==> src/rtl/avalon_user_iochannel.sv <==
// avalon_user_iochannel: terminates the user-bus aw/w/b and ar/r channels into a write FIFO drained
// by the core and a read FIFO returned as bursts. IOCHANNEL_WADDR_EN adds per-beat wr_deq_addr.
module avalon_user_iochannel_fifo #(
  parameter int W  = 32,
  parameter int AW = 4
) (
  input  logic         clk,
  input  logic         rst_n,
  input  logic         push,
  input  logic [W-1:0] din,
  input  logic         pop,
  output logic [W-1:0] dout,
  output logic         valid,
  output logic         ready
);
  localparam int DEPTH = 1 << AW;

  logic [W-1:0]  mem [DEPTH];
  logic [AW-1:0] wptr_p0;
  logic [AW-1:0] rptr_p0;
  logic [AW:0]   cnt_p0;
  logic          do_push;
  logic          do_pop;

  assign ready   = cnt_p0 < (AW+1)'(DEPTH);
  assign valid   = cnt_p0 != '0;
  assign do_push = push && ready;
  assign do_pop  = pop && valid;
  assign dout    = mem[rptr_p0];

  always_ff @(posedge clk) begin
    if (!rst_n) begin
      wptr_p0 <= '0;
      rptr_p0 <= '0;
      cnt_p0  <= '0;
    end else begin
      if (do_push) wptr_p0 <= wptr_p0 + AW'(1);
      if (do_pop)  rptr_p0 <= rptr_p0 + AW'(1);
      case ({do_push, do_pop})
        2'b10:   cnt_p0 <= cnt_p0 + (AW+1)'(1);
        2'b01:   cnt_p0 <= cnt_p0 - (AW+1)'(1);
        default: cnt_p0 <= cnt_p0;
      endcase
    end
  end

  // Storage carries data only; emptiness is tracked by the pointers and count.
  always_ff @(posedge clk) begin
    if (do_push) mem[wptr_p0] <= din;
  end
endmodule

module avalon_user_iochannel #(
  parameter int C_AVS_ADDR_WIDTH = 32,
  parameter int C_AVS_DATA_WIDTH = 32,
  parameter int FIFO_ADDR_WIDTH  = 4,
  parameter int BRESP_CNT_WIDTH  = 4
) (
  input  logic                        ACLK,
  input  logic                        ARESETN,
  input  logic                        awvalid,
  input  logic [C_AVS_ADDR_WIDTH-1:0] awaddr,
  input  logic [7:0]                  awlen,
  output logic                        awready,
  input  logic [C_AVS_DATA_WIDTH-1:0] wdata,
  input  logic                        wlast,
  input  logic                        wvalid,
  output logic                        wready,
  output logic                        bvalid,
  input  logic                        bready,
  input  logic                        arvalid,
  input  logic [C_AVS_ADDR_WIDTH-1:0] araddr,
  input  logic [7:0]                  arlen,
  output logic                        arready,
  output logic [C_AVS_DATA_WIDTH-1:0] rdata,
  output logic                        rlast,
  output logic                        rvalid,
  input  logic                        rready,
  output logic [C_AVS_DATA_WIDTH-1:0] wr_deq_data,
`ifdef IOCHANNEL_WADDR_EN
  output logic [C_AVS_ADDR_WIDTH-1:0] wr_deq_addr,
`endif
  output logic                        wr_deq_valid,
  input  logic                        wr_deq_ready,
  input  logic [C_AVS_DATA_WIDTH-1:0] rd_enq_data,
  input  logic                        rd_enq_valid,
  output logic                        rd_enq_ready
);
`ifdef IOCHANNEL_WADDR_EN
  localparam int WF_W = C_AVS_DATA_WIDTH + C_AVS_ADDR_WIDTH;
`else
  localparam int WF_W = C_AVS_DATA_WIDTH;
`endif

  typedef enum logic {RD_IDLE, RD_BURST} rd_state_t;

  logic [7:0]                 beat_cnt_p0;
  logic [BRESP_CNT_WIDTH-1:0] bresp_cnt_p0;
  logic                       wf_ready;
  logic [WF_W-1:0]            wf_din;
  logic [WF_W-1:0]            wf_dout;
  logic                       w_acc;
  logic                       w_first;
  logic [7:0]                 w_len;
  logic                       w_done;
  logic                       b_dec;

  rd_state_t                  state_p0;
  rd_state_t                  state_nxt;
  logic [8:0]                 rem_p0;
  logic                       rf_valid;
  logic [C_AVS_DATA_WIDTH-1:0] rf_dout;
  logic                       rd_load;
  logic                       unused_sink;

  // Write path: address and data handshakes share one ready so upstream waitrequest stays coherent.
  assign wready  = wf_ready;
  assign awready = wf_ready;
  assign w_acc   = wvalid && wf_ready;
  assign w_first = beat_cnt_p0 == 8'd0;
  assign w_len   = awvalid ? awlen : 8'd0;
  assign w_done  = w_acc && (w_first ? (w_len == 8'd0) : (beat_cnt_p0 == 8'd1));
  assign bvalid  = bresp_cnt_p0 != '0;
  assign b_dec   = bvalid && bready;

`ifdef IOCHANNEL_WADDR_EN
  logic [C_AVS_ADDR_WIDTH-1:0] waddr_nxt_p0;
  logic [C_AVS_ADDR_WIDTH-1:0] w_addr;

  assign w_addr      = w_first ? awaddr : waddr_nxt_p0;
  assign wf_din      = {w_addr, wdata};
  assign wr_deq_addr = wf_dout[WF_W-1 -: C_AVS_ADDR_WIDTH];

  always_ff @(posedge ACLK) begin
    if (w_acc) waddr_nxt_p0 <= w_addr + C_AVS_ADDR_WIDTH'(C_AVS_DATA_WIDTH / 8);
  end
`else
  assign wf_din = wdata;
`endif
  assign wr_deq_data = wf_dout[C_AVS_DATA_WIDTH-1:0];

  always_ff @(posedge ACLK) begin
    if (!ARESETN) begin
      beat_cnt_p0  <= 8'd0;
      bresp_cnt_p0 <= '0;
    end else begin
      if (w_acc) beat_cnt_p0 <= w_first ? w_len : beat_cnt_p0 - 8'd1;
      case ({w_done, b_dec})
        2'b10:   if (bresp_cnt_p0 != '1) bresp_cnt_p0 <= bresp_cnt_p0 + BRESP_CNT_WIDTH'(1);
        2'b01:   bresp_cnt_p0 <= bresp_cnt_p0 - BRESP_CNT_WIDTH'(1);
        default: bresp_cnt_p0 <= bresp_cnt_p0;
      endcase
    end
  end

  avalon_user_iochannel_fifo #(.W(WF_W), .AW(FIFO_ADDR_WIDTH)) u_wr_fifo (
    .clk   (ACLK),
    .rst_n (ARESETN),
    .push  (wvalid),
    .din   (wf_din),
    .pop   (wr_deq_ready),
    .dout  (wf_dout),
    .valid (wr_deq_valid),
    .ready (wf_ready)
  );

  // Read path: FIFO head feeds a single output register, refilled whenever it empties or is taken.
  avalon_user_iochannel_fifo #(.W(C_AVS_DATA_WIDTH), .AW(FIFO_ADDR_WIDTH)) u_rd_fifo (
    .clk   (ACLK),
    .rst_n (ARESETN),
    .push  (rd_enq_valid),
    .din   (rd_enq_data),
    .pop   (rd_load),
    .dout  (rf_dout),
    .valid (rf_valid),
    .ready (rd_enq_ready)
  );

  assign arready = state_p0 == RD_IDLE;
  assign rd_load = (state_p0 == RD_BURST) && (!rvalid || rready) && rf_valid && (rem_p0 != 9'd0);

  always_ff @(posedge ACLK) begin
    if (!ARESETN) state_p0 <= RD_IDLE;
    else          state_p0 <= state_nxt;
  end

  always_comb begin
    state_nxt = state_p0;
    case (state_p0)
      RD_IDLE:  if (arvalid) state_nxt = RD_BURST;
      RD_BURST: if (rvalid && rready && rlast) state_nxt = RD_IDLE;
      default:  state_nxt = RD_IDLE;
    endcase
  end

  always_ff @(posedge ACLK) begin
    if (!ARESETN) begin
      rem_p0 <= 9'd0;
      rvalid <= 1'b0;
      rlast  <= 1'b0;
      rdata  <= '0;
    end else begin
      if (state_p0 == RD_IDLE && arvalid) rem_p0 <= {1'b0, arlen} + 9'd1;
      if (rd_load) begin
        rdata  <= rf_dout;
        rvalid <= 1'b1;
        rlast  <= rem_p0 == 9'd1;
        rem_p0 <= rem_p0 - 9'd1;
      end else if (rvalid && rready) begin
        rvalid <= 1'b0;
        rlast  <= 1'b0;
      end
    end
  end

  assign unused_sink = ^{wlast, araddr
`ifndef IOCHANNEL_WADDR_EN
                         , awaddr
`endif
                         };
endmodule
==> config.mk <==
export PLATFORM = ihp-sg13g2
export DESIGN_NAME = avalon_user_iochannel
export DESIGN_NICKNAME = d
export VERILOG_FILES = /design/src/rtl/avalon_user_iochannel.sv
export SDC_FILE = /design/constraint.sdc
export NUM_CORES = 1
export LEC_CHECK = 0
export BUFFER_PORTS_ARGS = -buffer_cell sg13g2_buf_2
export CAP_MARGIN = 5
export CORE_ASPECT_RATIO = 0.9
export CORE_UTILIZATION = 61
export DETAILED_ROUTE_END_ITERATION = 10
export PLACE_DENSITY = 0.87
export SLEW_MARGIN = 20
export SYNTH_ARGS = -nofsm -noshare
export SYNTH_HDL_FRONTEND = slang
export SYNTH_HIERARCHICAL = 1
export SYNTH_SLANG_ARGS = --single-unit
==> constraint.sdc <==
create_clock -name ACLK -period 2.3 [get_ports ACLK]
set_input_delay 0.23 -clock ACLK [delete_from_list [all_inputs] [get_ports ACLK]]
set_output_delay 0.23 -clock ACLK [all_outputs]
set_load 0.05 [all_outputs]
==> results of run 1 <==
-- cells in the final DEF, fill, tap and decap left out, drive strengths merged --
cell         netlist  layout
xnor2             15      15
nor2b             13      13
dlygate4sd3        0      44
nor2              60      60
or4                3       3
and3               2       2
dfrbpq          1114    1114
nand2b            18      18
and4               4       4
mux2            1036    1036
a21o              15      15
and2              11      11
xor2               5       5
nor3              14      14
or2               10      10
nand4             10      10
nor4              14      14
mux4             289     289
a21oi             65      65
or3                4       4
nand3             23      23
nand3b             8       8
nand2            131     131
a22oi             69      69
tiehi              3    1114
buf              398     830
o21ai             18      18
inv               25      25
a221oi             8       8
-- power by group through the flow --
stage | logic [mW] | registers [mW] | clock network (mW)
finish | 5.08 | 29.8 | 18.8
global route | 5.44 | 29.9 | 19.5
CTS | 5.03 | 29.8 | 18.8
detailed placement | 4.89 | 29.9 | 0
global placement | 4.78 | 29.8 | 0
floorplan | 3.93 | 29.7 | 0
-- cell type report --
type	instances	area, um^2
Clock buffer	202	9160
Fill cell	5420	41000
Inverter	25	149
Multi-Input combinational cell	1845	34800
Sequential cell	1114	54600
Tie cell	1114	8080
Timing Repair Buffer	672	6030
-- what timing repair did --
| action | in CTS | in global routing |
|---|---|---|
| hold endpoints to repair | 94 | 1 |
| pin swaps | 0 | 0 |
| resized for setup | 4 | 4 |
| setup buffers | 0 | 0 |
| setup endpoints to repair | 9 | 10 |
| hold buffers | 43 | 1 |
-- sequential cells by signal, summed over array words and instances (netlist names), named ones only --
signal,cells
u_wr_fifo/mem,512
rlast,1
beat_cnt_p0,8
u_wr_fifo/cnt_p0,5
rdata,32
u_rd_fifo/wptr_p0,4
state_p0,1
u_wr_fifo/rptr_p0,4
u_wr_fifo/wptr_p0,4
bresp_cnt_p0,4
u_rd_fifo/mem,512
u_rd_fifo/cnt_p0,5
rem_p0,9
rvalid,1
u_rd_fifo/rptr_p0,4
-- layer usage --
layer | share of wire | GRT usage | vias to the layer above
Metal4 | 0.031 | 0.00283 | 4
Metal1 | - | - | 15600
Metal5 | 0.00048 | 0 | -
Metal2 | 0.56 | 0.320 | 14900
Metal3 | 0.41 | 0.182 | 756
-- logic make-up (layout without fill, tap and decap cells) --
| logic type | Yosys count | count (layout) | share of synthesized area |
|---|---|---|---|
| other | 3 | 1114 | 0.000229 |
| and+or+nand+nor | 325 | 325 | 0.0303 |
| xor gates and xnor gates | 20 | 20 | 0.00306 |
| DFF | 1114 | 1114 | 0.575 |
| muxes | 1325 | 1325 | 0.314 |
| buffers and inverters | 423 | 899 | 0.0586 |
| AOI/OAI and AO/OA | 175 | 175 | 0.0191 |
-- worst paths after layout --
| kind | startpoint | end | slack [ns] | depth (start not counted) |
|---|---|---|---|---|
| worst max-delay path | flip-flop | wr_deq_data[1] | 0.21 | 6 |
| worst min-delay path | wdata[30] | u_wr_fifo/mem[9][30] | 0.06 | 2 |
| worst max register to register | u_rd_fifo/cnt_p0[0] | rdata[3] | 0.39 | 8 |
| worst min register to register | rdata[26] | rdata[26] | 0.29 | 2 |
==> out/results.tsv, run 1 <==
stage	metric	value	unit
synth	syn_area_per_cell	28.1	um^2
global_route	largest net degree at the start of global routing	17	
setup_path	Startpoint Class	flip-flop	
timing	final hold vios	0	
routing	average wire per standard cell	35.8	um
power	Clk pwr share	0.351	
floorplanning	boundary pin count	226	
finish	share of layout cells above drive strength 1	0.101	
routing	drt first-iter violations	1964	
synth	register area share after synthesis	0.575	
run_status	status	finished with violations	
global_route	GRT Util Overall	0.123	
timing	Final min period	2.09	ns
global_route	gr ovfl total	0	
setup_path	Top delay family on crit path	buffers and inverters	
synth	yosys warns	5	
floorplanning	Die Wd	451	um
synth	cells taking the most area after synthesis	dfrbpq_1 57%, mux2_1 20%, mux4_1 12%, buf_8 2.6%, buf_1 1.3%	
synth	most instantiated cells after synthesis	1114 x dfrbpq_1, 1036 x mux2_1, 289 x mux4_1	
routing	Routed Antenna Nets	0	
routing	Metal3 routed WL	73100	um
power	pwr/cell area	476	nW/um^2
routing	Vias per Instance	6.29	
setup_path	crit path kind	flip-flop to output port	
synth	mapped cell area	95000	um^2
power	Max VDD drop	9.96	mV
setup_path	slowest cell on the critical path	mux4_1	
timing	post-route worst setup slack	0.209	ns
finish	Non-Filler Instances	4972	
timing	max-fanout violation count	1	
synth	most frequent cell after synthesis	dfrbpq_1	
power	Power, Total	53.7	mW
clock_network	CTS clock-pin slew for the worst setup and hold paths	0.02	ns
routing	Metal4 wire len	5470	um
job	Max Cap Viol	0	
clock_network	TritonCTS buffer count	189	
timing	Rel. slew slack	0.744	
routing	DR vias	31300	
routing	drt total wl	178000	um
global_route	number of global-route vias before repair	33500	
timing	final hold slack	0.0600	ns
timing	Slew Limit Fails	0	
power	leakage power	3520	nW
finish	utilization after layout	0.733	
setup_path	worst endpoint required time	2.07	ns
synth	synth unique cells	41	
finish	synthesis-to-layout area growth	18.8	%
floorplanning	# Taps	0	
power	Pint	44.4	mW
placed_design	final RePlAce weighted congestion	0.467	
setup_path	cell breakdown of the critical path	buf_2 > buf_1 > mux4_1 > a22oi_1 > nand2_1 > buf_2	
timing	Tightest Pin Transition	0.642	ns
placed_design	setup slack after placement	0.370	ns
synth	predominant post-synthesis flop cell	dfrbpq_1	
finish	n_diodes	0	
synth	#FFs+latches synth	1114	
global_route	initial antenna violation count	0	
placed_design	DP HPWL	121000	um
setup_path	Setup crit end kind	output port	
global_route	first-pass GRT wire length	266000	um
power	Flop pwr share	0.555	
power	combinational fraction of design power	0.095	
finish	design area	113000	um^2
power	sw frac	0.173	
synth	area leader, netlist	dfrbpq_1	
hold_path	HP Class	input port to flip-flop	
placed_design	placed cell count	4726	
setup_path	CP max stage delay	0.28	ns
timing	clk_skew	0.0189	ns
placed_design	Port Buffers	160	
clock_network	CTS sink count	1114	
timing	RSZ-0062 raised after global routing	no	
timing	Final Setup Violations	0	
placed_design	Placement Cell Area	103000	um^2
setup_path	Max FO, Critical Path	8	
floorplanning	die height	409	um
routing	DRT Metal2 WL	99500	um
clock_network	Root Driver	buf_16	
synth	Gate Count Post-Synth	3385	
clock_network	Worst-Skew Late Latency	0.42	ns
finish	Final nets	5115	
timing	FMAX	0.478	GHz
run_status	failing checks	fanout limit	
synth	Synth top area share	0.575	
clock_network	CTS tree	built	
routing	drc violations	0	
setup_path	critical path data arrival time	1.86	ns
setup_path	Crit path buffers/inverters	3	
clock_network	H-tree levels	5	
floorplanning	core area	154000	um^2
setup_path	cell mode on critical path	buf_2	
floorplanning	FP Rows	98	
clock_network	CTS Buffer Depth	4	
timing	Final Cycle Share	0.909	
floorplanning	die area	185000	um^2
timing	setup tns final	0	ns
routing	1st-pass router iterations	6	
floorplanning	Initial Utilization	0.617	
power	switching power	9.27	mW
(Power assumes the default switching activity.)
==> run 2, diff against run 1 <==
- CORE_UTILIZATION: 61 -> 60
- PLACE_DENSITY: 0.87 -> 0.86
- SYNTH_HIERARCHICAL: 1 -> default
==> out/results.tsv, run 2 <==
stage	metric	value	unit	change
floorplanning	die area	183000	um^2	-0.91%
clock_network	Root Driver	buf_16		
job	Max Cap Viol	0		unchanged
clock_network	CTS tree	built		
setup_path	worst endpoint required time	2.07	ns	about the same
synth	most instantiated cells after synthesis	1110 x dfrbpq_1, 1033 x mux2_1, 288 x mux4_1		
setup_path	Startpoint Class	flip-flop		
finish	Non-Filler Instances	4914		-1.2%
routing	Metal4 wire len	4500	um	-18%
setup_path	Setup crit end kind	output port		
setup_path	Top delay family on crit path	buffers and inverters		
floorplanning	Die Wd	449	um	-0.46%
hold_path	WHS Endpoint	u_wr_fifo.mem[6][11]		
global_route	first-pass GRT wire length	256000	um	-3.9%
clock_network	CTS clock-pin slew for the worst setup and hold paths	0.03	ns	about the same
setup_path	Crit path buffers/inverters	4		+1
routing	drt total wl	171000	um	-3.8%
placed_design	final RePlAce weighted congestion	0.467		+0.13%
global_route	largest net degree at the start of global routing	17		unchanged
routing	average wire per standard cell	34.9	um	-2.6%
finish	share of layout cells above drive strength 1	0.0999		-0.000846
clock_network	postcts setup bufs	0		unchanged
synth	mapped cell area	92500	um^2	-2.6%
floorplanning	core area	153000	um^2	-0.46%
routing	drt first-iter violations	1606		-18%
timing	Rel. slew slack	0.755		+0.0115
finish	commonest cells after routing, fill and taps aside	1110 x dfrbpq_1, 1110 x tiehi, 1033 x mux2_1, 361 x buf_1, 288 x mux4_1		
timing	FMAX	0.471	GHz	-1.5%
global_route	GRT Util Overall	0.119		-0.00422
synth	yosys warns	1		-4
finish	Final nets	5058		-1.1%
setup_path	cell breakdown of the critical path	buf_8 > buf_4 > buf_2 > mux4_1 > mux4_1 > buf_2		
synth	Synth top area share	0.588		+0.0133
clock_network	CTS Buffer Depth	4		unchanged
setup_path	flop-to-flop setup slack	0.37	ns	-0.02 ns
setup_path	critical path data arrival time	1.89	ns	+0.03 ns
routing	Vias per Instance	6.19		-1.7%
floorplanning	boundary pin count	226		unchanged
hold_path	HP Class	input port to flip-flop		
timing	Final Setup Violations	0		unchanged
routing	DRT Metal2 WL	98200	um	-1.3%
run_status	status	finished with violations		
setup_path	Max FO, Critical Path	8		unchanged
clock_network	Worst-Skew Late Latency	0.41	ns	about the same
synth	predominant post-synthesis flop cell	dfrbpq_1		
run_status	failing checks	fanout limit		
timing	RSZ-0062 raised after global routing	no		
synth	area leader, netlist	dfrbpq_1		
clock_network	TritonCTS buffer count	188		-0.53%
finish	synthesis-to-layout area growth	21.2	%	
timing	Slew Limit Fails	0		unchanged
global_route	number of global-route vias before repair	32500		-2.9%
setup_path	slowest cell on the critical path	dfrbpq_1		
clock_network	H-tree levels	5		unchanged
placed_design	placed cell count	4669		-1.2%
setup_path	worst-case reg-to-reg path depth	8		unchanged
placed_design	Port Buffers	160		unchanged
hold_path	hold-critical path depth	2		unchanged
floorplanning	die height	407	um	-0.46%
routing	drc violations	0		unchanged
setup_path	crit path kind	flip-flop to output port		
hold_path	HP Start	wdata[11]		
clock_network	CTS sink count	1110		-0.36%
global_route	gr ovfl total	0		unchanged
routing	Routed Antenna Nets	0		unchanged
placed_design	DP HPWL	119000	um	-1.8%
synth	register area share after synthesis	0.588		+0.0133
synth	Gate Count Post-Synth	3342		-1.3%
placed_design	setup slack after placement	0.314	ns	-0.0561 ns
global_route	initial antenna violation count	0		unchanged
setup_path	RR Endpoint	rdata[25]		
timing	Final min period	2.12	ns	+0.0316 ns
synth	syn_area_per_cell	27.7	um^2	-1.4%
finish	biggest regs	u_rd_fifo.mem: 512 flops, u_wr_fifo.mem: 512 flops, rdata: 32 flops		
synth	most frequent cell after synthesis	dfrbpq_1		
setup_path	RR Startpoint	rem_p0[0]		
finish	n_diodes	0		unchanged
synth	#FFs+latches synth	1110		-0.36%
routing	Metal3 routed WL	68700	um	-6.0%
power	leakage power	3490	nW	-0.91%
synth	synth unique cells	36		-12%
power	pwr/cell area	489	nW/um^2	+2.7%
floorplanning	FP Rows	98		unchanged
timing	clk_skew	0.0133	ns	-0.00556 ns
power	Max VDD drop	10.3	mV	+3.8%
setup_path	CP max stage delay	0.28	ns	about the same
routing	1st-pass router iterations	5		-1
timing	Tightest Pin Transition	0.613	ns	-0.0289 ns
timing	setup tns final	0	ns	unchanged
timing	post-route worst setup slack	0.178	ns	-0.0316 ns
floorplanning	# Taps	0		unchanged
timing	Final Cycle Share	0.923		+0.0137
timing	final hold vios	0		unchanged
routing	DR vias	30400		-2.9%
timing	max-fanout violation count	1		unchanged
synth	cells taking the most area after synthesis	dfrbpq_1 59%, mux2_1 20%, mux4_1 12%, buf_1 1.9%, buf_2 1.5%		
floorplanning	Initial Utilization	0.604		-0.0134
[run 2: cell count changes after synthesis, moves of 19 or more]
cell | before | now
buf_1 | 165 | 237
nand2_1 | 129 | 26
buf_8 | 106 | 6
buf_2 | 74 | 151
nand3_1 | 23 | 54
a21oi_1 | 64 | 35
o21ai_1 | 18 | 50
and2_1 | 11 | 48
nor2_1 | 47 | 66
[run 2: cells by family (layout without fill, tap and decap cells)]
kind of cell,after synthesis,after routing,share of synthesized area
AOI/OAI and AO/OA,160,160,0.0174
muxes,1324,1324,0.322
buffers and inverters,445,908,0.0417
xor gates and xnor gates,26,26,0.00408
and+or+nand+nor,276,276,0.0267
DFF,1110,1110,0.588
other,1,1110,0.0000785
[run 2: routing by layer]
metal   vias to the layer above  share of wire  GRT usage
Metal4                        0          0.026    0.00238
Metal3                      621           0.40      0.173
Metal5                        -              0          0
Metal1                    15400              -          -
Metal2                    14400           0.57      0.314
[run 2: area by class of cell]
| cell class | count | area (um^2) |
|---|---|---|
| sequential | 1110 | 54400 |
| fill | 5511 | 41000 |
| multi-input combinational | 1786 | 34200 |
| clock buffer | 199 | 9030 |
| tie | 1110 | 8060 |
| timing repair buffer | 688 | 6270 |
| inverter | 20 | 109 |
| clock inverter | 1 | 7.26 |
[run 2: power by group]
part	switching [mW]	total, mW	internal, mW
clock	5.98	18.6	12.6
sequential	0.839	29.7	28.9
combinational	2.98	6.52	3.53
total	9.80	54.8	45.0
[run 2: what timing repair did]
action                                 in CTS  in global routing
hold buffers                               42                  3
endpoints found under the hold margin      83                  7
resized for setup                           0                  3
setup endpoints to repair                   0                  5
[run 2: worst max path at each step]
stage	startpoint	slack, ns	cells after the start	to
final	flip-flop	0.18	6	wr_deq_data[16]
after detailed placement	rd_enq_valid	0.31	6	u_rd_fifo.mem[11][7]
after CTS	flip-flop	0.04	5	wr_deq_data[2]
after global placement	rd_enq_valid	0.39	6	u_rd_fifo.mem[11][12]
after global routing	flip-flop	0.008	5	wr_deq_data[22]
after floorplan	flip-flop	0.85	4	wr_deq_data[0]
[run 2: per-stage QoR]
step / total power [mW] / util / area (um^2) / hold slack (ns)
4_1_cts: 54.8 / 0.732 / 112000 / 0.000594
5_1_grt: 56.0 / 0.732 / 112000 / 0.00166
3_3_place_gp: 36.0 / 0.668 / 102000 / 0.278
2_1_floorplan: 34.7 / - / 101000 / 0.293
3_5_place_dp: 36.2 / 0.668 / 102000 / 0.282
6_report: 54.8 / 0.732 / 112000 / 0.0532
[run 2: worst reg2reg max path, delay by kind of cell (launching register included)]
kind	cells	stage delay, ns
simple gates	4	0.94
buf+inv	3	0.53
flops	1	0.22
compound gates	1	0.10
==> run 3, diff against run 2 <==
- CORE_MARGIN: default -> 25
==> out/results.tsv, run 3 (same netlist as run 2, synthesis figures left out) <==
stage	metric	value	unit	change
run_status	status	finished with violations		
run_status	failing checks	fanout limit		
timing	clk_skew	0.0273	ns	+0.0140 ns
routing	Vias per Instance	6.20		+0.21%
floorplanning	# Taps	0		unchanged
global_route	GRT Util Overall	0.109		-0.0101
placed_design	final RePlAce weighted congestion	0.487		+4.2%
floorplanning	die area	196000	um^2	+7.1%
setup_path	slowest cell on the critical path	mux4_1		
power	leakage power	3500	nW	+0.30%
routing	average wire per standard cell	34.1	um	-2.1%
setup_path	worst endpoint required time	2.07	ns	about the same
setup_path	crit path kind	flip-flop to output port		
setup_path	CP max stage delay	0.29	ns	about the same
timing	FMAX	0.489	GHz	+3.8%
finish	n_diodes	0		unchanged
timing	Final Cycle Share	0.889		-0.0338
setup_path	critical path data arrival time	1.81	ns	-0.08 ns
routing	drt first-iter violations	1686		+5.0%
global_route	largest net degree at the start of global routing	17		unchanged
clock_network	CTS tree	built		
finish	commonest non-fill, non-tap cell in the layout	tiehi		
global_route	Metal2 usage	0.284		-0.0297
global_route	initial antenna violation count	0		unchanged
routing	1st-pass router iterations	5		unchanged
floorplanning	boundary pin count	226		unchanged
routing	drt total wl	168000	um	-1.9%
routing	Routed Antenna Nets	0		unchanged
setup_path	Max FO, Critical Path	8		unchanged
timing	Rel. slew slack	0.764		+0.00840
job	Max Cap Viol	0		unchanged
routing	drc violations	0		unchanged
timing	Tightest Pin Transition	0.592	ns	-0.0211 ns
timing	Final Setup Violations	0		unchanged
timing	setup tns final	0	ns	unchanged
clock_network	CTS sink count	1110		unchanged
finish	commonest cells after routing, fill and taps aside	1110 x tiehi, 1108 x dfrbpq_1, 1033 x mux2_1, 348 x buf_1, 288 x mux4_1		
power	Max VDD drop	30.8	mV	+200%
power	Power, Total	54.7	mW	-0.11%
routing	DR vias	30500		+0.37%
finish	fillers	5442		-1.3%
global_route	global route hottest layer	Metal2		
placed_design	Port Buffers	160		unchanged
floorplanning	FP Rows	98		unchanged
timing	Final min period	2.04	ns	-0.0778 ns
clock_network	CTS Buffer Depth	4		unchanged
timing	RSZ-0062 raised after global routing	no		
clock_network	CTS clock-pin slew for the worst setup and hold paths	0.02	ns	about the same
timing	Slew Limit Fails	0		unchanged
finish	Final nets	5066		+0.16%
finish	synthesis-to-layout area growth	21.3	%	
placed_design	DP HPWL	119000	um	+0.29%
clock_network	Worst-Skew Late Latency	0.42	ns	about the same
floorplanning	die height	422	um	+3.7%
finish	share of layout cells above drive strength 1	0.103		+0.00289
global_route	number of global-route vias before repair	32900		+1.1%
setup_path	cell breakdown of the critical path	buf_8 > buf_8 > buf_1 > mux4_1 > mux4_1 > buf_2		
clock_network	Root Driver	buf_16		
global_route	first-pass GRT wire length	253000	um	-1.3%
clock_network	H-tree levels	5		unchanged
floorplanning	Die Wd	464	um	+3.3%
hold_path	HP Class	input port to flip-flop		
global_route	gr ovfl total	0		unchanged
setup_path	Startpoint Class	flip-flop		
setup_path	Setup crit end kind	output port		
finish	biggest regs	u_rd_fifo.mem: 512 flops, u_wr_fifo.mem: 512 flops, rdata: 32 flops		
clock_network	postcts setup bufs	0		unchanged
global_route	GR Util Metal3	0.160		-0.0127
global_route	routing usage on Metal4	0.00281		+0.000432
clock_network	TritonCTS buffer count	188		unchanged
floorplanning	Initial Utilization	0.604		unchanged
timing	max-fanout violation count	1		unchanged
power	pwr/cell area	488	nW/um^2	-0.23%
timing	final hold vios	0		unchanged
floorplanning	core area	153000	um^2	unchanged
[run 3: cell types whose count changed in the layout (fill, tap and decap cells not counted), sizes merged]
cell | before | now
dlygate4sd3 | 45 | 53
[run 3: cell type report]
cell class,instances,area (um^2),share of cell area
inverters,20,109,0.000970
flip-flops and latches,1110,54400,0.485
clock inverters,1,7.26,0.0000647
multi-input cells,1786,34200,0.305
tie cells,1110,8060,0.0718
repair buffers,696,6390,0.0570
clock buffers,199,9030,0.0804
[run 3: timing repair]
action	in CTS	in global routing
gates resized for setup	0	2
endpoints found under the setup margin	0	5
hold endpoints to repair	110	3
hold buffers	52	1
[run 3: worst paths after layout]
check / startpoint / end / slack [ns] / depth (start not counted)
max: flip-flop / wr_deq_data[13] / 0.26 / 6
min: rd_enq_data[18] / u_rd_fifo.mem[13][18] / 0.06 / 2
max reg2reg: rem_p0[0] / rdata[6] / 0.40 / 7
min reg2reg: rdata[28] / rdata[28] / 0.29 / 2
[run 3: layer usage]
metal / wire length, um / vias to the layer above
Metal1: - / 15500
Metal2: 95100 / 14400
Metal3: 68400 / 633
Metal4: 4440 / 10
Metal5: 58 / -
[run 3: power by group]
group          total, mW  switching [mW]  internal [mW]
Clock               18.5            5.96           12.6
Combinational       6.48            2.96           3.52
Sequential          29.7           0.826           28.9
[run 3: worst max-delay path: cells and delay by family (launching register included)]
family | cells | cell delay, ns
mux | 2 | 0.53
buf+inv | 4 | 0.60
flops | 1 | 0.27
[run 3: through the flow]
| step | instance area (um^2) | std cells | setup slack (ns) | hold slack, ns | utilization |
|---|---|---|---|---|---|
| 3_3_place_gp | 102000 | 4669 | 0.421 | 0.279 | 0.668 |
| 5_1_grt | 112000 | 4922 | 0.104 | 0.0144 | 0.733 |
| 3_5_place_dp | 102000 | 4669 | 0.370 | 0.281 | 0.668 |
| 4_1_cts | 112000 | 4921 | 0.0423 | 0.00326 | 0.733 |
| 6_report | 112000 | 4922 | 0.255 | 0.0626 | 0.733 |
| 2_1_floorplan | 101000 | 4451 | 0.849 | 0.293 | - |
